<file path="src/rtl/score_bcd_accumulator.sv">
// -----------------------------------------------------------------------------
// score_bcd_accumulator
//
// Purpose:
//   Builds the 4-digit packed-BCD score word shown by the seven-segment display
//   controller. Brick-hit events (rising edges of hit_in) carry a point value,
//   which is clamped and queued in a small FIFO. A five-state FSM pops one
//   entry at a time into a working copy of the score and ripples the addition
//   through the BCD digits, one digit per cycle. Only the final result is
//   committed to big_bin, so the display never sees a half-carried value.
//
// Ports:
//   clk        in   system clock, shared with the display controller
//   rst_n      in   asynchronous active-low reset
//   hit_in     in   brick-hit level; each rising edge is one event
//   points     in   point value sampled on the hit edge (0 -> 1, >MAX -> MAX)
//   clear      in   synchronous game clear, active high, beats hits/commits
//   big_bin    out  packed BCD score, [15:12] thousands .. [3:0] ones
//   busy       out  work pending (FIFO non-empty or FSM not idle)
//   saturated  out  sticky, score has been clamped at 9999
//   dropped    out  sticky, a hit was lost because the FIFO was full
//
// FSM states:
//   state  | meaning
//   S_IDLE | waiting; pops the FIFO head and snapshots big_bin when work exists
//   S_D0   | adds the popped points to the ones digit
//   S_D1   | propagates carry into the tens digit
//   S_D2   | propagates carry into the hundreds digit
//   S_D3   | propagates carry into thousands and commits (or saturates)
// -----------------------------------------------------------------------------
module score_bcd_accumulator #(
  parameter int FIFO_DEPTH = 4,
  parameter int MAX_POINTS = 9
) (
  input  logic        clk,
  input  logic        rst_n,
  input  logic        hit_in,
  input  logic [3:0]  points,
  input  logic        clear,
  output logic [15:0] big_bin,
  output logic        busy,
  output logic        saturated,
  output logic        dropped
);

  localparam int PTR_W = (FIFO_DEPTH > 1) ? $clog2(FIFO_DEPTH) : 1;
  localparam int CNT_W = PTR_W + 1;
  localparam logic [CNT_W-1:0] CNT_FULL = CNT_W'(FIFO_DEPTH);
  localparam logic [3:0] MAX_PTS = 4'(MAX_POINTS);

  typedef enum logic [2:0] {
    S_IDLE,
    S_D0,
    S_D1,
    S_D2,
    S_D3
  } state_e;

  // Single BCD digit add: returns {carry_out, digit}. Inputs never exceed
  // 9 + 9, so one conditional subtract of 10 is enough.
  function automatic logic [4:0] digit_add(input logic [3:0] a, input logic [3:0] b);
    logic [4:0] sum;
    logic [4:0] sum_m10;
    sum     = {1'b0, a} + {1'b0, b};
    sum_m10 = sum - 5'd10;
    if (sum > 5'd9) begin
      digit_add = {1'b1, sum_m10[3:0]};
    end else begin
      digit_add = {1'b0, sum[3:0]};
    end
  endfunction

  // ---------------------------------------------------------------------------
  // Registers
  // ---------------------------------------------------------------------------
  state_e             state_q,   state_d;
  logic               hit_q;
  logic [3:0]         mem_q [FIFO_DEPTH];
  logic [3:0]         mem_d [FIFO_DEPTH];
  logic [PTR_W-1:0]   wr_ptr_q,  wr_ptr_d;
  logic [PTR_W-1:0]   rd_ptr_q,  rd_ptr_d;
  logic [CNT_W-1:0]   cnt_q,     cnt_d;
  logic [3:0]         addend_q,  addend_d;
  logic [15:0]        work_q,    work_d;
  logic               carry_q,   carry_d;
  logic [15:0]        big_bin_q, big_bin_d;
  logic               sat_q,     sat_d;
  logic               drop_q,    drop_d;
  logic               busy_q,    busy_d;

  // ---------------------------------------------------------------------------
  // Event detect, clamp and FIFO handshake
  // ---------------------------------------------------------------------------
  logic       hit_evt;
  logic       pop;
  logic       push_ok;
  logic [3:0] pts_clamped;

  assign hit_evt = hit_in & ~hit_q;

  always_comb begin
    pts_clamped = points;
    if (points == 4'd0) begin
      pts_clamped = 4'd1;
    end else if (points > MAX_PTS) begin
      pts_clamped = MAX_PTS;
    end
  end

  // The FSM only pops from IDLE; a pop in the same cycle frees a slot, so a
  // push into a full FIFO is still accepted then.
  assign pop     = (state_q == S_IDLE) && (cnt_q != '0);
  assign push_ok = hit_evt && ((cnt_q != CNT_FULL) || pop);

  // ---------------------------------------------------------------------------
  // Next-state logic
  // ---------------------------------------------------------------------------
  logic [4:0] d0_res;
  logic [4:0] d1_res;
  logic [4:0] d2_res;
  logic [4:0] d3_res;

  assign d0_res = digit_add(work_q[3:0],   addend_q);
  assign d1_res = digit_add(work_q[7:4],   {3'b000, carry_q});
  assign d2_res = digit_add(work_q[11:8],  {3'b000, carry_q});
  assign d3_res = digit_add(work_q[15:12], {3'b000, carry_q});

  always_comb begin
    state_d   = state_q;
    mem_d     = mem_q;
    wr_ptr_d  = wr_ptr_q;
    rd_ptr_d  = rd_ptr_q;
    cnt_d     = cnt_q;
    addend_d  = addend_q;
    work_d    = work_q;
    carry_d   = carry_q;
    big_bin_d = big_bin_q;
    sat_d     = sat_q;
    drop_d    = drop_q;

    // FIFO
    if (push_ok) begin
      mem_d[wr_ptr_q] = pts_clamped;
      wr_ptr_d        = wr_ptr_q + PTR_W'(1);
    end
    if (pop) begin
      rd_ptr_d = rd_ptr_q + PTR_W'(1);
    end
    if (hit_evt && !push_ok) begin
      drop_d = 1'b1;
    end
    case ({push_ok, pop})
      2'b10:   cnt_d = cnt_q + CNT_W'(1);
      2'b01:   cnt_d = cnt_q - CNT_W'(1);
      default: cnt_d = cnt_q;
    endcase

    // Serial BCD add
    case (state_q)
      S_IDLE: begin
        if (pop) begin
          addend_d = mem_q[rd_ptr_q];
          work_d   = big_bin_q;
          carry_d  = 1'b0;
          state_d  = S_D0;
        end
      end
      S_D0: begin
        work_d[3:0] = d0_res[3:0];
        carry_d     = d0_res[4];
        state_d     = S_D1;
      end
      S_D1: begin
        work_d[7:4] = d1_res[3:0];
        carry_d     = d1_res[4];
        state_d     = S_D2;
      end
      S_D2: begin
        work_d[11:8] = d2_res[3:0];
        carry_d      = d2_res[4];
        state_d      = S_D3;
      end
      S_D3: begin
        work_d[15:12] = d3_res[3:0];
        carry_d       = d3_res[4];
        // Carry out of thousands means the true score passed 9999.
        if (d3_res[4]) begin
          big_bin_d = 16'h9999;
          sat_d     = 1'b1;
        end else begin
          big_bin_d = {d3_res[3:0], work_q[11:0]};
        end
        state_d = S_IDLE;
      end
      default: begin
        state_d = S_IDLE;
      end
    endcase

    // Clear overrides everything above, including a same-cycle event
    // (discarded without flagging dropped) and a D3 commit.
    if (clear) begin
      state_d   = S_IDLE;
      wr_ptr_d  = '0;
      rd_ptr_d  = '0;
      cnt_d     = '0;
      carry_d   = 1'b0;
      big_bin_d = 16'h0000;
      sat_d     = 1'b0;
      drop_d    = 1'b0;
    end

    busy_d = (state_d != S_IDLE) || (cnt_d != '0);
  end

  // ---------------------------------------------------------------------------
  // State registers
  // ---------------------------------------------------------------------------
  always_ff @(posedge clk or negedge rst_n) begin
    if (!rst_n) begin
      state_q   <= S_IDLE;
      hit_q     <= 1'b0;
      for (int i = 0; i < FIFO_DEPTH; i++) begin
        mem_q[i] <= 4'd0;
      end
      wr_ptr_q  <= '0;
      rd_ptr_q  <= '0;
      cnt_q     <= '0;
      addend_q  <= 4'd0;
      work_q    <= 16'h0000;
      carry_q   <= 1'b0;
      big_bin_q <= 16'h0000;
      sat_q     <= 1'b0;
      drop_q    <= 1'b0;
      busy_q    <= 1'b0;
    end else begin
      state_q   <= state_d;
      hit_q     <= hit_in;
      mem_q     <= mem_d;
      wr_ptr_q  <= wr_ptr_d;
      rd_ptr_q  <= rd_ptr_d;
      cnt_q     <= cnt_d;
      addend_q  <= addend_d;
      work_q    <= work_d;
      carry_q   <= carry_d;
      big_bin_q <= big_bin_d;
      sat_q     <= sat_d;
      drop_q    <= drop_d;
      busy_q    <= busy_d;
    end
  end

  assign big_bin   = big_bin_q;
  assign busy      = busy_q;
  assign saturated = sat_q;
  assign dropped   = drop_q;

endmodule

</file>
<file path="config.mk">
export PLATFORM = asap7
export DESIGN_NAME = score_bcd_accumulator
export DESIGN_NICKNAME = d
export VERILOG_FILES = /design/src/rtl/score_bcd_accumulator.sv
export SDC_FILE = /design/constraint.sdc
export NUM_CORES = 1
export LEC_CHECK = 0
export BUFFER_PORTS_ARGS = -buffer_cell BUFx2_ASAP7_75t_R
export CORE_MARGIN = 3
export CORE_UTILIZATION = 55
export CORNER = BC
export DETAILED_ROUTE_END_ITERATION = 10
export GPL_ROUTABILITY_DRIVEN = 0
export HOLD_SLACK_MARGIN = 12.0
export PLACE_DENSITY = 0.75
export SLEW_MARGIN = 20
export SYNTH_ARGS = -nofsm -noshare
export SYNTH_HDL_FRONTEND = slang
export SYNTH_SLANG_ARGS = --single-unit
export TNS_END_PERCENT = 1
</file>
<file path="constraint.sdc">
# times in ps, capacitances in fF
create_clock -name clk -period 440 [get_ports clk]
set_clock_uncertainty 15 [all_clocks]
set_input_delay 22 -clock clk [delete_from_list [all_inputs] [get_ports clk]]
set_output_delay 22 -clock clk [all_outputs]
set_load 1 [all_outputs]
</file>
==> impl_metrics.sql, run 1 <==
INSERT INTO impl_metrics (metric_group, metric, value, unit) VALUES
('outcome', 'status', 'complete, no violations', ''),
('finish', 'final_core_utilization', '65.01', '%'),
('global_routing', 'grt_start_max_net_pins', '68', ''),
('global_routing', 'grt_usage', '5.081', '%'),
('placement', 'buffer_ports.inserted', '26', ''),
('logic_synthesis', 'ys_warn_count', '1', ''),
('logic_synthesis', 'synthArstFlopShare', '100.0', '%'),
('finish', 'fill_cells', '548', ''),
('timing', 'timing.final.setup_violations', '0', ''),
('setup_path', 'worstSetupPathType', 'flip-flop to flip-flop', ''),
('setup_path', 'timing.critical_path.required', '459', 'ps'),
('timing', 'fin_crit', '266.9', 'ps'),
('setup_path', 'timing.critical_path.arrival', '286', 'ps'),
('power_and_ir_drop', 'power_density', '12100', 'mW/mm²'),
('timing', 'timing_hold_violations_final', '0', ''),
('logic_synthesis', 'postSynthRegisterBits', '67', ''),
('logic_synthesis', 'sequential_fraction_of_the_synthesis_area', '43.68', '%'),
('global_routing', 'first_pass_grt_wire_length', '1.805', 'mm'),
('setup_path', 'ff2ff_path_depth', '8', ''),
('clock_tree', 'clk_pin_slew', '29', 'ps'),
('floorplan', 'initial_core_utilization', '57.03', '%'),
('logic_synthesis', 'synth_top_cells_by_count', 'DFFASRHQNx1_ASAP7_75t_R, INVx1_ASAP7_75t_R, AO21x1_ASAP7_75t_R', ''),
('worst_hold_path', 'min_from', 'points[2]', ''),
('global_routing', 'grt-ovfl-total', '0', ''),
('logic_synthesis', 'yosysTopAreaCell', 'DFFASRHQNx1_ASAP7_75t_R', ''),
('routing', 'finalWirelength', '1.095', 'mm'),
('placement', 'pre_cts_ws', '180.8', 'ps'),
('floorplan', 'floorplan.die.width', '16.28', 'µm'),
('routing', 'per_cell_via_count_in_the_routed_design', '6.891', ''),
('clock_tree', 'cts.sink_count', '67', ''),
('worst_hold_path', 'worst_hold_path_type', 'primary input to flip-flop', ''),
('finish', 'final_net_count', '525', ''),
('power_and_ir_drop', 'ir_drop', '4.754', 'mV'),
('flow_run', 'maxCapViolations', '0', ''),
('routing', 'drt.antenna.violating_nets', '0', ''),
('timing', 'timing.slew.headroom', '26.92', '%'),
('finish', 'drive_above_1_share', '29.23', '%'),
('logic_synthesis', 'synthDominantCellAreaShare', '43.68', '%'),
('logic_synthesis', 'post_synth_and_or_nand_nor_area_fraction', '18.96', '%'),
('routing', 'route.layer.m2.wl', '405', 'µm'),
('routing', 'routed-via-count', '4093', ''),
('timing', 'share_of_the_cycle_needed_by_the_critical_path_after_routing', '60.66', '%'),
('floorplan', 'core_region_area', '102.0', 'µm²'),
('setup_path', 'worstPathMaxFanout', '5', ''),
('setup_path', 'rr_endpoint', 'work_q[3]', ''),
('global_routing', 'first_global_vias', '3752', ''),
('clock_tree', 'cts_root_buf', 'BUFx2_ASAP7_75t_R', ''),
('floorplan', 'die_area', '265.1', 'µm²'),
('timing', 'timing.setup.tns', '0', 'ps'),
('logic_synthesis', 'netlist_top_cells_area', 'DFFASRHQNx1_ASAP7_75t_R, OA211x2_ASAP7_75t_R, AO21x1_ASAP7_75t_R', ''),
('routing', 'detail_route.first_pass.iterations', '4', ''),
('clock_tree', 'cts.path.max_buffers', '2', ''),
('timing', 'achievable-frequency', '3747', 'MHz'),
('logic_synthesis', 'synth_compound_gate_area_share', '25.45', '%'),
('logic_synthesis', 'synthXorXnorAreaFrac', '2.533', '%'),
('clock_tree', 'post-cts-setup-buffers', '0', ''),
('logic_synthesis', 'avgSynthCellArea', '0.1418', 'µm²'),
('logic_synthesis', 'post_synth_fa_ha_maj_area_fraction', '1.153', '%'),
('worst_hold_path', 'hold-path-cell-count', '6', ''),
('logic_synthesis', 'synth-main-ff-cell', 'DFFASRHQNx1_ASAP7_75t_R', ''),
('setup_path', 'reg2reg_slack', '173', 'ps'),
('clock_tree', 'postCtsHoldBufs', '24', ''),
('finish', 'area.sequential', '25.40', 'µm²'),
('placement', 'detailed_place_hpwl', '767.5', 'µm'),
('logic_synthesis', 'syn-cell-area', '58.15', 'µm²'),
('floorplan', 'pin_count', '27', ''),
('routing', 'detail_route.wl_per_cell', '1.843', 'µm'),
('timing', 'drv_slew', '0', ''),
('clock_tree', 'cts_htree_levels', '3', ''),
('logic_synthesis', 'postSynthCellCount', '410', ''),
('timing', 'rsz0062_at_grt', 'no', '');
[stage by stage]
stage | area [µm²] | cells | hold WS [ps]
2_1_floorplan | 61.03 | 476 | -9.904
3_3_place_gp | 62.97 | 553 | 10.09
3_5_place_dp | 62.97 | 553 | 10.12
4_1_cts | 66.21 | 593 | 12.06
5_1_grt | 66.28 | 594 | 12.34
6_report | 66.28 | 594 | 14.07
[registers in the layout (all words and copies together), names as in the netlist]
signal,flops
work_q,16
addend_q,4
busy,1
carry_q,1
rd_ptr_q,2
wr_ptr_q,2
dropped,1
state_q,3
saturated,1
cnt_q,3
mem_q,16
big_bin,16
hit_q,1
[where the power goes]
part / total, mW / internal, mW / switching (mW) / leakage [nW]
Clock: 0.150 / 0.0602 / 0.0900 / 1.08
Sequential: 0.309 / 0.238 / 0.0704 / 7.42
Combinational: 0.343 / 0.182 / 0.162 / 23.8
Total: 0.802 / 0.480 / 0.322 / 32.3
[cells by family after synthesis]
kind of cell,Yosys count
xor gates and xnor gates,9
DFF,67
and+or+nand+nor,118
AOI/OAI and AO/OA,128
other,1
buffers and inverters,83
adders and majority gates,4
[area by class of cell]
type	count	area share [%]
Inverter	60	3.960
Clock inverter	5	0.6379
Sequential cell	67	38.32
Tap cell	74	3.256
Timing Repair Buffer	51	5.609
Multi-Input combinational cell	259	42.19
Tie cell	67	4.421
Clock buffer	11	1.606
[worst max path at each step]
stage,from,endpoint,slack (ps),depth (start not counted)
2_1_floorplan,addend_q[0],work_q[3],193,8
3_3_place_gp,addend_q[0],work_q[3],188,8
3_5_place_dp,addend_q[0],work_q[3],181,8
4_1_cts,state_q[2],addend_q[2],175,4
5_1_grt,state_q[2],addend_q[3],166,4
6_report,addend_q[0],work_q[3],173,8
[cells in the final DEF, fill, tap and decap left out, drive strengths merged, types with 6 or more instances in the layout]
cell type / synthesis / routed
OR3: 17 / 17
AND2: 21 / 21
AO21: 31 / 31
XNOR2: 8 / 8
NOR2: 13 / 13
AND3: 14 / 14
TIEHI: 1 / 67
OR2: 6 / 6
OAI21: 8 / 8
INV: 60 / 65
DFFASRHQN: 67 / 67
AOI21: 14 / 14
OA211: 23 / 23
OAI22: 8 / 8
AND4: 8 / 8
BUF: 23 / 62
OA21: 21 / 21
AO221: 7 / 7
NAND2: 29 / 29
[worst max-delay path: stages, from the launching register on]
cell	delay, ps
DFFASRHQNx1_ASAP7_75t_R	52
OR2x2_ASAP7_75t_R	25
MAJx2_ASAP7_75t_R	21
MAJx2_ASAP7_75t_R	21
FAx1_ASAP7_75t_R	52
INVx1_ASAP7_75t_R	20
OA211x2_ASAP7_75t_R	23
AO21x1_ASAP7_75t_R	12
AO21x1_ASAP7_75t_R	13
[layer usage]
layer | GRT usage (%) | vias up
M7 | 0 | -
M6 | 0 | 0
M5 | 1.125 | 0
M4 | 1.669 | 28
M3 | 10.55 | 225
M2 | 11.17 | 2291
M1 | - | 1549
Note: power is estimated with default switching activity, not from simulation.
==> run 2: changes to the inputs <==
- clock period: 440 -> 250 ps (I/O delays scaled with it)
==> run 2 against run 1 <==
Effect of this change:
- the flow now finishes with violations (negative setup slack)
- count of clock-buffer cells in the layout up 3
- non-clock buffer count up 24
- setup slack worse by 180 ps
- via count up 2.2%
- critical endpoint unchanged
- largest cell class unchanged
- largest power group unchanged
- highest routed layer unchanged
==> impl_metrics.sql, run 2 (synthesis gave the netlist of run 1 again) <==
INSERT INTO impl_metrics (metric_group, metric, value, unit) VALUES
('clock_tree', 'clk_pin_slew', '27', 'ps'),
('setup_path', 'critical_path.endpoint_type', 'flip-flop', ''),
('timing', 'fin_crit', '257.0', 'ps'),
('worst_hold_path', 'worst_hold_path_type', 'primary input to flip-flop', ''),
('finish', 'final_core_utilization', '67.37', '%'),
('timing', 'share_of_the_cycle_needed_by_the_critical_path_after_routing', '102.8', '%'),
('routing', 'drc', '0', ''),
('timing', 'achievable-frequency', '3892', 'MHz'),
('timing', 'actual_transition_at_the_worst_max_transition_pin', '100.1', 'ps'),
('routing', 'drt_iter0_markers', '156', ''),
('clock_tree', 'tritoncts', 'done', ''),
('timing', 'rsz0062_at_grt', 'yes', ''),
('timing', 'drv_slew', '0', ''),
('power_and_ir_drop', 'leakage', '34.53', 'nW'),
('flow_run', 'maxCapViolations', '0', ''),
('floorplan', 'core_region_area', '102.0', 'µm²'),
('global_routing', 'first_pass_grt_wire_length', '1.857', 'mm'),
('routing', 'drt.antenna.violating_nets', '0', ''),
('floorplan', 'row_count', '37', ''),
('global_routing', 'grt_start_max_net_pins', '40', ''),
('finish', 'drive_above_1_share', '32.35', '%'),
('power_and_ir_drop', 'ir_drop', '9.138', 'mV'),
('finish', 'synthToLayoutAreaGrowth', '18.13', '%'),
('timing', 'timing.setup.tns', '-16.87', 'ps'),
('setup_path', 'timing.critical_path.required', '269', 'ps'),
('placement', 'buffer_ports.inserted', '26', ''),
('finish', 'mostFrequentLayoutCells', 'BUFx2_ASAP7_75t_R, DFFASRHQNx1_ASAP7_75t_R, TIEHIx1_ASAP7_75t_R', ''),
('global_routing', 'grt_usage', '5.288', '%'),
('timing', 'timing.slew.headroom', '68.72', '%'),
('clock_tree', 'cts.repair.resized', '0', ''),
('finish', 'mostFrequentLayoutCell', 'BUFx2_ASAP7_75t_R', ''),
('routing', 'finalWirelength', '1.140', 'mm'),
('timing', 'timing.final.setup_violations', '4', ''),
('floorplan', 'die_area', '265.1', 'µm²'),
('setup_path', 'timing.critical_path.arrival', '276', 'ps'),
('routing', 'detail_route.first_pass.iterations', '4', ''),
('routing', 'routed-via-count', '4181', ''),
('clock_tree', 'cts_htree_levels', '3', ''),
('clock_tree', 'cts_buffers', '9', ''),
('clock_tree', 'cts.sink_count', '67', ''),
('clock_tree', 'cts.path.max_buffers', '2', ''),
('routing', 'per_cell_via_count_in_the_routed_design', '6.765', ''),
('power_and_ir_drop', 'post-layout-total-power', '1.514', 'mW'),
('floorplan', 'initial_core_utilization', '57.03', '%'),
('timing', 'timing_hold_violations_final', '0', ''),
('timing', 'postLayoutSetupSlackWorst', '-6.951', 'ps'),
('global_routing', 'grt-ovfl-total', '0', ''),
('placement', 'detailed_place_hpwl', '807.6', 'µm'),
('floorplan', 'floorplan.die.width', '16.28', 'µm'),
('outcome', 'status', 'complete, but fails checks', ''),
('outcome', 'violations', 'negative setup slack', ''),
('clock_tree', 'insertion_delay', '47', 'ps'),
('floorplan', 'pin_count', '27', ''),
('setup_path', 'worstPathMaxFanout', '5', ''),
('floorplan', 'dieHeight', '16.28', 'µm'),
('timing', 'timing.hold.ws', '15.77', 'ps'),
('finish', 'final_net_count', '549', ''),
('finish', 'fill_cells', '589', ''),
('setup_path', 'start_kind', 'flip-flop', ''),
('clock_tree', 'cts_root_buf', 'BUFx2_ASAP7_75t_R', ''),
('power_and_ir_drop', 'power_density', '22040', 'mW/mm²'),
('setup_path', 'worstSetupPathType', 'flip-flop to flip-flop', ''),
('global_routing', 'first_global_vias', '3779', ''),
('finish', 'n_diodes', '0', ''),
('routing', 'detail_route.wl_per_cell', '1.845', 'µm');
## run 2: cell count changes in the layout (fill, tap and decap cells not counted), sizes merged
cell  before  now
INV       65   62
BUF       62   89
## run 2: path summary, 6_finish.rpt
path / start / end / slack (ps) / cells after the start
worst min register to register: big_bin[10] / big_bin[10] / 24 / 1
min in group asynchronous: rst_n / mem_q[8] / 23 / 7
worst max register to register: work_q[0] / work_q[3] / -7 / 8
max in group asynchronous: rst_n / dropped / 166 / 7
worst max-delay path: work_q[0] / work_q[3] / -7 / 8
worst min-delay path: clear / wr_ptr_q[1] / 16 / 6
## run 2: worst max-delay path, cell delays in order, from the launching register on
cell                     delay [ps]
DFFASRHQNx1_ASAP7_75t_R          51
OR2x2_ASAP7_75t_R                21
MAJx2_ASAP7_75t_R                19
MAJx2_ASAP7_75t_R                21
FAx1_ASAP7_75t_R                 51
INVx1_ASAP7_75t_R                19
OA211x2_ASAP7_75t_R              22
AO21x1_ASAP7_75t_R               12
AO21x1_ASAP7_75t_R               13
## run 2: repair_timing
action / in CTS / in global routing
setup buffers: 0 / 1
pin swaps: 5 / 2
endpoints found under the setup margin: 4 / 4
hold buffers: 31 / 2
endpoints found under the hold margin: 113 / 4
## run 2: where the power goes
part	internal [mW]	switching [mW]	total, mW
clock network	0.169	0.150	0.319
registers	0.418	0.105	0.523
logic	0.361	0.311	0.672
## run 2: area by class of cell
type                            instances  area [µm²]  share of cell area [%]
Clock inverter                          2      0.1458                  0.2123
Sequential cell                        67       25.40                   36.98
Clock buffer                           14       1.706                   2.484
Timing Repair Buffer                   75       5.759                   8.385
Inverter                               60       2.624                   3.821
Tie cell                               67       2.931                   4.267
Multi-Input combinational cell        259       27.96                   40.71
Tap cell                               74       2.158                   3.142
## run 2: routing by layer
layer,routed length [µm],global-route usage (%)
M2,417,11.66
M3,598,10.80
M4,99,1.447
M5,24,1.650
M6,0,0
M7,0,0
## run 2: per-stage QoR
step	instance area [µm²]	cells	setup WS [ps]
floorplan	61.03	476	3.358
global placement	64.34	568	2.505
detailed placement	64.34	568	-3.616
CTS	68.45	615	-7.235
global route	68.69	618	-14.12
finish	68.69	618	-6.951
==> run 3: changes to the inputs <==
- CTS_BUF_LIST: not set -> BUFx8_ASAP7_75t_R
==> run 3 against run 2 <==
Effect of this change:
- non-clock buffer count decreased by 6
- combinational power about the same
- register-to-register slack better by 3 ps
- critical path depth did not move
- the flow still finishes with violations (negative setup slack)
- hold slack lost 2.4 ps
- sequential power increased by 0.8%
- wire length shrank 1.4%
- first-iteration DRC count fell by 6.4%
- global-route usage fell by 0.089 points
- die area unchanged
==> impl_metrics.sql, run 3 (synthesis gave the netlist of run 1 again) <==
INSERT INTO impl_metrics (metric_group, metric, value, unit) VALUES
('floorplan', 'dieHeight', '16.28', 'µm'),
('power_and_ir_drop', 'ir_drop', '8.355', 'mV'),
('placement', 'dpl.cell_count', '568', ''),
('finish', 'layoutNonFillerInstCount', '612', ''),
('global_routing', 'use_m3', '10.52', '%'),
('routing', 'routed-via-count', '4139', ''),
('floorplan', 'floorplan.die.width', '16.28', 'µm'),
('power_and_ir_drop', 'p_comb_share', '43.1', '%'),
('outcome', 'status', 'complete, but fails checks', ''),
('timing', 'timing_hold_violations_final', '0', ''),
('timing', 'rsz0062_at_grt', 'yes', ''),
('global_routing', 'grt_use_m4', '1.403', '%'),
('clock_tree', 'cts_root_buf', 'BUFx8_ASAP7_75t_R', ''),
('clock_tree', 'insertion_delay', '40', 'ps'),
('finish', 'fill_cells', '580', ''),
('routing', 'per_cell_via_count_in_the_routed_design', '6.763', ''),
('finish', 'area.sequential', '25.40', 'µm²'),
('power_and_ir_drop', 'netSwitchingFraction', '36.70', '%'),
('power_and_ir_drop', 'power.share.sequential', '33.8', '%'),
('setup_path', 'worstSetupPathType', 'flip-flop to flip-flop', ''),
('flow_run', 'maxCapViolations', '0', ''),
('timing', 'achievable-frequency', '3937', 'MHz'),
('power_and_ir_drop', 'power_frac_clock', '23.1', '%'),
('routing', 'detail_route.wl_per_cell', '1.837', 'µm'),
('routing', 'drc', '0', ''),
('global_routing', 'globalRoute.busiestLayer', 'M2', ''),
('timing', 'actual_transition_at_the_worst_max_transition_pin', '99.03', 'ps'),
('setup_path', 'timing.critical_path.required', '261', 'ps'),
('clock_tree', 'cts.path.max_buffers', '2', ''),
('setup_path', 'critical_path.endpoint_type', 'flip-flop', ''),
('setup_path', 'timing.critical_path.arrival', '265', 'ps'),
('global_routing', 'first_pass_grt_wire_length', '1.841', 'mm'),
('finish', 'mostFrequentLayoutCells', 'DFFASRHQNx1_ASAP7_75t_R, TIEHIx1_ASAP7_75t_R, INVx1_ASAP7_75t_R', ''),
('floorplan', 'initial_core_utilization', '57.03', '%'),
('placement', 'pre_cts_ws', '-3.616', 'ps'),
('timing', 'share_of_the_cycle_needed_by_the_critical_path_after_routing', '101.6', '%'),
('global_routing', 'grt-ovfl-total', '0', ''),
('timing', 'drv_slew', '0', ''),
('power_and_ir_drop', 'leakage', '34.66', 'nW'),
('finish', 'n_diodes', '0', ''),
('clock_tree', 'tritoncts', 'done', ''),
('finish', 'drive_above_1_share', '31.60', '%'),
('setup_path', 'worstPathMaxFanout', '5', ''),
('placement', 'detailed_place_hpwl', '807.6', 'µm'),
('floorplan', 'die_area', '265.1', 'µm²'),
('worst_hold_path', 'worst_hold_path_type', 'primary input to flip-flop', ''),
('clock_tree', 'cts_htree_levels', '3', ''),
('global_routing', 'grt_usage', '5.198', '%'),
('clock_tree', 'cts.sink_count', '67', ''),
('global_routing', 'first_global_vias', '3750', ''),
('outcome', 'violations', 'negative setup slack', ''),
('routing', 'drt_iter0_markers', '146', ''),
('timing', 'fin_crit', '254.0', 'ps'),
('finish', 'footprint_of_the_multi_input_gates', '27.96', 'µm²'),
('placement', 'buffer_ports.inserted', '26', ''),
('power_and_ir_drop', 'cell_internal_pwr', '0.9867', 'mW'),
('setup_path', 'critPathSlowestCell', 'FAx1_ASAP7_75t_R', ''),
('power_and_ir_drop', 'p_switching', '0.5722', 'mW'),
('finish', 'final_net_count', '543', ''),
('timing', 'timing.slew.headroom', '69.05', '%'),
('floorplan', 'core_region_area', '102.0', 'µm²'),
('setup_path', 'start_kind', 'flip-flop', ''),
('timing', 'timing.final.setup_violations', '3', ''),
('routing', 'finalWirelength', '1.124', 'mm'),
('setup_path', 'max_stage_delay', '50', 'ps'),
('floorplan', 'row_count', '37', ''),
('routing', 'drt.antenna.violating_nets', '0', ''),
('clock_tree', 'cts_buffers', '9', ''),
('global_routing', 'grt_start_max_net_pins', '40', ''),
('setup_path', 'worstPathCellList', 'OR2x2 > MAJx2 > MAJx2 > FAx1 > INVx1 > OA211x2 > AO21x1 > AO21x1', ''),
('timing', 'timing.setup.tns', '-6.175', 'ps'),
('timing', 'postLayoutSetupSlackWorst', '-4.014', 'ps'),
('routing', 'detail_route.first_pass.iterations', '4', ''),
('clock_tree', 'clk_pin_slew', '12', 'ps'),
('global_routing', 'grt.m2_usage', '11.73', '%'),
('finish', 'synthToLayoutAreaGrowth', '18.05', '%'),
('floorplan', 'pin_count', '27', ''),
('power_and_ir_drop', 'power_density', '22710', 'mW/mm²');
run 3: changes by cell type in the layout (fill, tap and decap cells not counted), sizes merged:
cell	before	now
BUF	89	80
INV	62	65
run 3: metal layers:
metal | part of all wire [%] | routed length [µm] | up-vias
M2 | 37 | 420 | 2319
M3 | 52 | 579 | 204
M1 | - | - | 1588
M5 | 2.2 | 25 | 0
M4 | 8.7 | 98 | 28
M6 | 0 | 0 | 0
M7 | 0 | 0 | -
run 3: layout make-up:
cell class / instances / share of cell area, %
Clock buffer: 11 / 2.804
Clock inverter: 5 / 0.4673
Inverter: 60 / 3.823
Multi-Input combinational cell: 259 / 40.74
Sequential cell: 67 / 37.00
Tap cell: 74 / 3.144
Tie cell: 67 / 4.269
Timing Repair Buffer: 69 / 7.753
run 3: worst max-delay path, delay by kind of cell (launching register included):
kind / cells / cell delay, ps
AOI/OAI and AO/OA: 3 / 47
DFF: 1 / 47
and+or+nand+nor: 1 / 21
adders and majority gates: 3 / 90
buffers and inverters: 1 / 19
run 3: final timing paths:
path / end / cells after the start / startpoint / slack (ps)
max: work_q[3] / 8 / work_q[0] / -4
max reg2reg: work_q[3] / 8 / work_q[0] / -4
min: mem_q[14] / 6 / points[2] / 13
min reg2reg: mem_q[4] / 1 / mem_q[4] / 24
min in group asynchronous: work_q[15] / 5 / rst_n / 17
max in group asynchronous: big_bin[1] / 6 / rst_n / 181
run 3: power groups by stage:
stage	combinational (mW)	sequential, mW	clock [mW]
after detailed placement	0.641	0.533	0
after floorplan	0.583	0.510	0
final	0.672	0.527	0.361
after global placement	0.626	0.531	0
after CTS	0.652	0.526	0.362
after global routing	0.699	0.534	0.376
run 3: stage by stage:
| stage | util (%) | power [mW] | cell area [µm²] | hold WS [ps] |
|---|---|---|---|---|
| floorplan | - | 1.093 | 61.03 | -19.40 |
| global placement | 63.11 | 1.157 | 64.34 | 0.5714 |
| detailed placement | 63.11 | 1.174 | 64.34 | 0.8728 |
| CTS | 67.24 | 1.540 | 68.56 | 12.69 |
| global route | 67.32 | 1.609 | 68.64 | 13.20 |
| finish | 67.32 | 1.559 | 68.64 | 13.42 |
run 3: what timing repair did:
item                                    CTS  global route
hold endpoints to repair                 64             0
resized for setup                         0             0
setup buffers                             0             1
pin swaps                                 5             2
endpoints found under the setup margin    4             4
hold buffers                             27             0
